### config.mk
export PLATFORM = ihp-sg13g2
export DESIGN_NAME = fifo_stream_reader_flat
export DESIGN_NICKNAME = d
export VERILOG_FILES = /design/src/rtl/fifo_stream_reader_if.sv /design/src/rtl/fifo_stream_reader.sv /design/src/flat_wrapper.sv
export SDC_FILE = /design/constraint.sdc
export NUM_CORES = 1
export LEC_CHECK = 0
export ABC_AREA = 0
export BUFFER_PORTS_ARGS = -buffer_cell sg13g2_buf_2
export CORE_AREA = 18 18 81 84
export CTS_BUF_LIST = sg13g2_buf_8
export CTS_CLUSTER_DIAMETER = 60
export CTS_CLUSTER_SIZE = 5
export DETAILED_ROUTE_END_ITERATION = 10
export DIE_AREA = 0 0 99 102
export MAX_ROUTING_LAYER = Metal4
export SYNTH_ARGS = -nofsm -noshare
export SYNTH_HDL_FRONTEND = slang
export SYNTH_SLANG_ARGS = --single-unit
### constraint.sdc
create_clock -name clk -period 2.2 [get_ports clk]
set_clock_uncertainty 0.2 [all_clocks]
set_input_delay 0.33 -clock clk [delete_from_list [all_inputs] [get_ports clk]]
set_output_delay 0.33 -clock clk [all_outputs]
set_load 0.005 [all_outputs]
### src/rtl/fifo_stream_reader_if.sv
// fifo_stream_reader_if
//   Bundles the FIFO read pins and the downstream valid/ready stream.
//   master : the reader (drives r_en, m_valid, m_data).
//   slave  : the environment (drives empty, rdata, m_ready).
//   Signals:
//     empty   FIFO empty flag (registered in the FIFO)
//     rdata   FIFO read data, valid the cycle after an accepted r_en
//     r_en    read request to the FIFO
//     m_valid output word available
//     m_ready consumer accepts the word
//     m_data  head-of-buffer word
interface fifo_stream_reader_if #(
   parameter int unsigned MEMORY_WIDTH = 4
) ();
   logic                    empty;
   logic [MEMORY_WIDTH-1:0] rdata;
   logic                    r_en;
   logic                    m_valid;
   logic                    m_ready;
   logic [MEMORY_WIDTH-1:0] m_data;

   modport master (
      input  empty, rdata, m_ready,
      output r_en, m_valid, m_data
   );

   modport slave (
      output empty, rdata, m_ready,
      input  r_en, m_valid, m_data
   );
endinterface

### src/rtl/fifo_stream_reader.sv
// fifo_stream_reader
//   Read-side drain controller for a synchronous FIFO. Issues reads into a
//   3-entry circular buffer that absorbs the FIFO's one-cycle read latency
//   and presents the head word on a valid/ready stream. r_en is derived
//   from registered state and empty only, never from m_ready.
//   Ports:
//     clk        clock, rising edge
//     rst_n      asynchronous active-low reset
//     bus        fifo_stream_reader_if.master (FIFO pins + output stream)
//     words_out  completed transfer count (only with FIFO_READER_CNT_EN)
//   Optional feature macro: FIFO_READER_CNT_EN enables the words_out counter.
module fifo_stream_reader #(
   parameter int unsigned MEMORY_WIDTH = 4,
   parameter int unsigned CNT_WIDTH    = 16
) (
   input  logic                 clk,
   input  logic                 rst_n,
`ifdef FIFO_READER_CNT_EN
   fifo_stream_reader_if.master bus,
   output logic [CNT_WIDTH-1:0] words_out
`else
   fifo_stream_reader_if.master bus
`endif
);

   if (MEMORY_WIDTH < 1 || CNT_WIDTH < 1) begin : g_bad_param
      $error("fifo_stream_reader: MEMORY_WIDTH and CNT_WIDTH must be >= 1");
   end

   logic [MEMORY_WIDTH-1:0] buf_q [3];
   logic [1:0]              occ_q, occ_d;
   logic                    inflight_q, inflight_d;
   logic [1:0]              head_q, head_d;
   logic [1:0]              tail_q, tail_d;
   logic [2:0]              level;
   logic                    pop;
   logic                    rd;

   function automatic logic [1:0] ptr_inc(input logic [1:0] p);
      return (p == 2'd2) ? 2'd0 : p + 2'd1;
   endfunction

   always_comb begin
      // Buffered plus in-flight words; a read is only issued when the word
      // it returns is guaranteed a free slot.
      level      = {1'b0, occ_q} + {2'b00, inflight_q};
      rd         = !bus.empty && (level < 3'd3);
      pop        = (occ_q != 2'd0) && bus.m_ready;
      inflight_d = rd;
      occ_d      = occ_q + {1'b0, inflight_q} - {1'b0, pop};
      head_d     = pop        ? ptr_inc(head_q) : head_q;
      tail_d     = inflight_q ? ptr_inc(tail_q) : tail_q;
   end

   assign bus.r_en    = rd;
   assign bus.m_valid = (occ_q != 2'd0);
   assign bus.m_data  = (occ_q != 2'd0) ? buf_q[head_q] : '0;

   always_ff @(posedge clk or negedge rst_n) begin
      if (!rst_n) begin
         occ_q      <= '0;
         inflight_q <= 1'b0;
         head_q     <= '0;
         tail_q     <= '0;
         for (int unsigned i = 0; i < 3; i++) begin
            buf_q[i] <= '0;
         end
      end else begin
         occ_q      <= occ_d;
         inflight_q <= inflight_d;
         head_q     <= head_d;
         tail_q     <= tail_d;
         // Capture slot differs from the popped slot because level <= 3.
         if (inflight_q) begin
            buf_q[tail_q] <= bus.rdata;
         end
      end
   end

`ifdef FIFO_READER_CNT_EN
   logic [CNT_WIDTH-1:0] cnt_q, cnt_d;

   always_comb begin
      cnt_d = cnt_q;
      if (pop) begin
         cnt_d = cnt_q + CNT_WIDTH'(1);
      end
   end

   always_ff @(posedge clk or negedge rst_n) begin
      if (!rst_n) begin
         cnt_q <= '0;
      end else begin
         cnt_q <= cnt_d;
      end
   end

   assign words_out = cnt_q;
`endif

   a_level_bound: assert property (@(posedge clk) disable iff (!rst_n)
      level <= 3'd3);

endmodule

### src/flat_wrapper.sv
// flat-port wrapper written by rule: the top's interface ports become plain ports
module fifo_stream_reader_flat 
#(
   parameter int unsigned MEMORY_WIDTH = 4,
   parameter int unsigned CNT_WIDTH    = 16
)
  (clk, rst_n, bus_empty, bus_rdata, bus_m_ready, bus_r_en, bus_m_valid, bus_m_data);
  fifo_stream_reader_if #(.MEMORY_WIDTH(MEMORY_WIDTH)) bus_i ();
  input  logic clk;
  input  logic rst_n;
  input wire logic [$bits(bus_i.empty)-1:0] bus_empty;
  input wire logic [$bits(bus_i.rdata)-1:0] bus_rdata;
  input wire logic [$bits(bus_i.m_ready)-1:0] bus_m_ready;
  output wire logic [$bits(bus_i.r_en)-1:0] bus_r_en;
  output wire logic [$bits(bus_i.m_valid)-1:0] bus_m_valid;
  output wire logic [$bits(bus_i.m_data)-1:0] bus_m_data;
  assign bus_i.empty = bus_empty;
  assign bus_i.rdata = bus_rdata;
  assign bus_i.m_ready = bus_m_ready;
  assign bus_r_en = bus_i.r_en;
  assign bus_m_valid = bus_i.m_valid;
  assign bus_m_data = bus_i.m_data;
  fifo_stream_reader #(.MEMORY_WIDTH(MEMORY_WIDTH), .CNT_WIDTH(CNT_WIDTH)) u_core (.clk(clk), .rst_n(rst_n), .bus(bus_i));
endmodule
==> impl_metrics.py, run 1 <==
metrics = {
    "clocking": {
        "cts_buffers": 5,
        "clock_path_buffers": 2,
        "hold_buffers": 0,
        "cts_tree": "built",
        "clk_latency_ns": 0.13,
        "post-cts-setup-buffers": 0,
        "clock_sinks": 19,
        "post_cts_resize_count": 0,
        "clkSlewWorstSetupHoldPaths_ns": 0.02,
        "clockRootBuffer": "buf_8",
        "cts.htree.levels": 2,
    },
    "synthesis": {
        "yosysMostFrequentCell": "dfrbpq_1",
        "synth_seq_cells": 19,
        "yosys-top-cells-count": "19 x dfrbpq_1, 18 x mux2_1, 4 x a21oi_1, 4 x nand2b_1, 4 x o21ai_1",
        "syn_nets": 84,
        "netlist_area_um2": 1629,
        "yosysUniqueCellTypes": 23,
        "yosysTopAreaCell": "dfrbpq_1",
        "syn_inst": 76,
        "yosysTopAreaCellShare": 0.5713,
        "ys_warn_count": 1,
        "synth.avg_cell_area_um2": 21.44,
        "synth_flop_cell": "dfrbpq_1",
        "seq_area_frac_synth": 0.5713,
        "synth_area_leaders": "dfrbpq_1 57%, mux2_1 20%, nand3b_1 2.3%",
    },
    "routing": {
        "post_drt_wl_per_cell_um": 26.38,
        "dr_wl_metal4_um": 13,
        "vias": 570,
        "route.metal3.wl_mm": 1.085,
        "wl_metal2_mm": 1.407,
        "ant_nets": 0,
        "routed_wl_mm": 2.506,
        "drc": 0,
        "routed_via_density": 6.000,
        "first_iter_violations": 30,
        "drtPass1Iterations": 2,
    },
    "global_routing": {
        "grt_overflow_total": 0,
        "grt_max_degree": 9,
        "grt_use_total": 0.05328,
        "grt_pass1_vias": 649,
        "antenna_found_initial": 0,
        "grt_pass1_wl_mm": 4.176,
    },
    "power": {
        "leakagePower_nw": 147.7,
        "power_mw": 1.404,
        "max-vdd-ir-drop_uv": 5085,
        "power_density_nw_per_um2": 758.0,
    },
    "worst_setup_path": {
        "crit_buf_inv": 2,
        "worstSetupStartpoint": "u_core.head_q[1]",
        "critPathKind": "reg -> out",
        "critPathArrivalTime_ns": 0.95,
        "crit_family": "buffers and inverters",
        "startpoint_type": "register",
        "worst-r2r-setup-slack_ns": 1.11,
        "cpPeakStageDelay_ns": 0.21,
        "r2r_cells": 2,
        "crit_path_max_fanout": 8,
        "endpoint": "bus_m_data[0]",
        "worstPathRequired_ns": 1.67,
        "end_kind": "output port",
        "cp.depth": 5,
        "path_cells": "buf_1 -> mux2_1 -> nand2_1 -> a21oi_1 -> buf_2",
        "reg2reg_to": "u_core.buf_q[6]",
        "slowest_stage": "mux2_1",
        "r2r-start": "u_core.inflight_q",
    },
    "sta": {
        "fin_crit_sh": 0.6733,
        "timing.final.ws_setup_ns": 0.7187,
        "timing_hold_violations_final": 0,
        "max_freq_mhz": 675.1,
        "drv_slew": 0,
        "period_minus_slack_ns": 1.481,
        "tightest_slew_ns": 0.3130,
        "setup_viol": 0,
        "drv_fanout": 0,
        "fin_setup_tns_ns": 0,
        "rsz0062_at_grt": "no",
        "max_slew_margin": 0.8752,
    },
    "placed_design": {
        "routabilityCongestion": 0.5851,
        "dp.cells": 89,
        "dp_worst_setup_slack_ns": 0.8672,
        "dp_hpwl_mm": 1.835,
        "io_buffers": 13,
        "post_dp_cell_area_um2": 1729,
    },
    "floorplan": {
        "ios": 14,
        "n_tap_cell": 0,
        "fp.dieH_um": 102,
        "coreArea_um2": 4010,
        "rows": 17,
        "die_area_um2": 10100,
        "start_util": 0.4063,
        "fp.dieW_um": 99,
    },
    "cells_and_area": {
        "fillerInstances": 227,
        "multi_input_area_um2": 635.0,
        "syn2layout_area_growth_pct": 13.70,
        "antenna_cells": 0,
        "drive_gt1_frac": 0.2316,
        "nets": 104,
        "seqCellArea_um2": 930.8,
        "finalNonFillerCells": 95,
        "design_area_um2": 1853,
    },
    "flow_run": {
        "max-cap-violations": 0,
    },
    "worst_hold_path": {
        "worstHoldPathType": "reg -> reg",
    },
    "outcome": {
        "outcome": "completed",
    },
}
-- sequential cells by signal (all words and copies together), names as in the netlist --
name / flops
u_core.inflight_q: 1
u_core.occ_q: 2
u_core.buf_q: 12
u_core.tail_q: 2
u_core.head_q: 2
-- cells in the final DEF (no fill, tap or decap) --
cell / n
nand3b_1: 3
xor2_1: 1
a21o_1: 1
mux2_1: 18
buf_1: 3
nand3_1: 1
inv_1: 4
nor2b_1: 2
nand2_1: 3
nor2b_2: 1
and2_2: 1
inv_2: 1
nor2_1: 3
nor3_1: 1
nand2b_1: 4
nand2_2: 1
dfrbpq_1: 19
a21oi_1: 4
and2_1: 1
buf_2: 13
o21ai_1: 4
a22oi_1: 1
buf_8: 5
-- logic make-up after synthesis --
family / count (synthesis) / share of synthesized area
compound gates: 10 / 0.05900
xor+xnor: 1 / 0.008909
buf+inv: 7 / 0.03898
flops: 19 / 0.5713
mux: 18 / 0.2005
simple gates: 21 / 0.1214
-- metrics by stage --
stage | utilization | hold slack, ns
after global routing | 0.4620 | 0.1186
after global placement | 0.4312 | 0.1023
final | 0.4620 | 0.1127
after floorplan | - | 0.09031
after CTS | 0.4620 | 0.1129
after detailed placement | 0.4312 | 0.1098
-- area by class of cell --
type / instances / share of cell area
inverter: 4 / 0.01273
timing repair buffer: 16 / 0.07542
sequential: 19 / 0.5024
multi-input combinational: 50 / 0.3428
clock buffer: 5 / 0.06366
clock inverter: 1 / 0.002938
-- layer usage --
layer / track usage / part of all wire
Metal2: 0.09873 / 0.56
Metal3: 0.05946 / 0.43
Metal4: 0 / 0.0052
Metal5: - / 0
-- how the worst min path moves through the flow --
stage	cells after the start	slack [ns]	end	from
6_report	1	0.11	u_core.buf_q[2]	u_core.buf_q[2]
5_1_grt	2	0.12	u_core.inflight_q	bus_empty
4_1_cts	2	0.11	u_core.inflight_q	bus_empty
3_5_place_dp	2	0.11	u_core.tail_q[1]	u_core.tail_q[1]
3_3_place_gp	2	0.10	u_core.tail_q[1]	u_core.tail_q[1]
2_1_floorplan	2	0.09	u_core.tail_q[1]	u_core.tail_q[1]
-- power by group --
part	internal [mW]	switching (mW)
logic	0.225	0.155
clock network	0.168	0.0827
registers	0.695	0.0774
total	1.09	0.315
Power figures use the tool's default switching activity.
==> inputs of run 2 (changes only) <==
==> constraint.sdc (replaced) <==
create_clock -name clk -period 1.4 [get_ports clk]
set_clock_uncertainty 0.2 [all_clocks]
set_input_delay 0.21 -clock clk [delete_from_list [all_inputs] [get_ports clk]]
set_output_delay 0.21 -clock clk [all_outputs]
set_load 0.005 [all_outputs]
==> impl_metrics.py, run 2 (same netlist as run 1, synthesis figures left out) <==
metrics = {
    "placed_design": {
        "io_buffers": 13,
        "dp_hpwl_mm": 1.863,
        "dp_worst_setup_slack_ns": 0.2090,
        "routabilityCongestion": 0.5832,
    },
    "worst_setup_path": {
        "critPathArrivalTime_ns": 0.87,
        "startpoint_type": "register",
        "critPathKind": "reg -> out",
        "worstPathRequired_ns": 0.99,
        "end_kind": "output port",
        "crit_path_max_fanout": 8,
    },
    "sta": {
        "drv_fanout": 0,
        "hold-worst-slack_ns": 0.08034,
        "timing.final.ws_setup_ns": 0.1176,
        "fin_setup_tns_ns": 0,
        "timing_hold_violations_final": 0,
        "tightest_slew_ns": 0.3250,
        "rsz0062_at_grt": "no",
        "drv_slew": 0,
        "max_freq_mhz": 779.8,
        "fin_crit_sh": 0.9160,
        "period_minus_slack_ns": 1.282,
        "max_slew_margin": 0.8704,
        "setup_viol": 0,
    },
    "floorplan": {
        "coreArea_um2": 4010,
        "fp.dieH_um": 102,
        "die_area_um2": 10100,
        "fp.dieW_um": 99,
        "start_util": 0.4063,
        "n_tap_cell": 0,
        "rows": 17,
        "ios": 14,
    },
    "global_routing": {
        "grt_use_total": 0.04996,
        "antenna_found_initial": 0,
        "grt_pass1_vias": 621,
        "grt_max_degree": 9,
        "grt_overflow_total": 0,
        "grt_pass1_wl_mm": 3.744,
    },
    "clocking": {
        "clock_sinks": 19,
        "clk_latency_ns": 0.14,
        "cts_buffers": 5,
        "post-cts-setup-buffers": 0,
        "clkSlewWorstSetupHoldPaths_ns": 0.03,
        "cts_tree": "built",
        "cts.htree.levels": 2,
        "clock_path_buffers": 2,
        "clockRootBuffer": "buf_8",
    },
    "routing": {
        "wl_metal2_mm": 1.309,
        "first_iter_violations": 39,
        "ant_nets": 0,
        "route.metal3.wl_mm": 1.098,
        "drtPass1Iterations": 4,
        "drc": 0,
        "vias": 597,
        "dr_wl_metal4_um": 38,
        "routed_via_density": 6.219,
        "top_layer": "Metal4",
        "routed_wl_mm": 2.446,
        "post_drt_wl_per_cell_um": 25.48,
    },
    "cells_and_area": {
        "drive_gt1_frac": 0.2396,
        "largest_reg_flops": 12,
        "final_util": 0.4665,
        "mostFrequentLayoutCell": "dfrbpq_1",
        "nets": 105,
        "syn2layout_area_growth_pct": 14.81,
        "layout_common_cells": "19 x dfrbpq_1, 18 x mux2_1, 14 x buf_2, 5 x buf_8",
        "antenna_cells": 0,
        "regMostFlops": "u_core.buf_q",
    },
    "power": {
        "leakagePower_nw": 144.6,
        "power_mw": 2.204,
        "max-vdd-ir-drop_uv": 8170,
        "power_density_nw_per_um2": 1178,
    },
    "flow_run": {
        "max-cap-violations": 0,
    },
    "worst_hold_path": {
        "worstHoldPathType": "in -> reg",
    },
    "outcome": {
        "outcome": "completed",
    },
}
## run 2: changes by cell type in the layout (fill, tap and decap cells not counted)
cell | before | now
buf_2 | 13 | 14
buf_1 | 3 | 2
dlygate4sd3_1 | 0 | 1
## run 2: area by class of cell
cell class,count,area (um^2)
multi-input cells,50,635.0
flip-flops and latches,19,930.8
fillers,238,2139
clock inverters,1,5.443
inverters,4,23.59
repair buffers,17,157.9
clock buffers,5,117.9
## run 2: critical path: stages (launching register included)
cell,delay [ns]
dfrbpq_1,0.19
buf_2,0.14
mux2_1,0.18
a22oi_1,0.08
nor2_1,0.05
buf_2,0.09
## run 2: routing by layer
metal	vias to the layer above	global-route usage
Metal1	317	-
Metal2	270	0.08980
Metal3	10	0.05797
Metal4	0	0
Metal5	-	-
## run 2: final timing paths
check / from / to / slack [ns] / depth (start not counted)
worst min-delay path: bus_rdata[2] / u_core.buf_q[6] / 0.08 / 2
worst min register to register: u_core.buf_q[3] / u_core.buf_q[3] / 0.12 / 1
max in group asynchronous: rst_n / u_core.buf_q[10] / 0.63 / 2
min in group asynchronous: rst_n / u_core.tail_q[1] / 0.10 / 1
worst max-delay path: u_core.head_q[1] / bus_m_data[2] / 0.12 / 5
worst max register to register: u_core.inflight_q / u_core.buf_q[7] / 0.31 / 2
## run 2: what timing repair did
action / CTS / global route
setup endpoints to repair: 0 / 1
gates resized for setup: 0 / 1
hold buffers: 1 / 0
endpoints found under the hold margin: 1 / 0
## run 2: through the flow
stage,std cells,instance area [um^2]
finish,96,1871
detailed placement,89,1729
floorplan,76,1629
global route,96,1871
global placement,89,1729
CTS,96,1869
## run 2: report_power, final
group	total [mW]	internal, mW	switching, mW
Sequential	1.21	1.09	0.118
Clock	0.404	0.265	0.139
Combinational	0.591	0.358	0.233
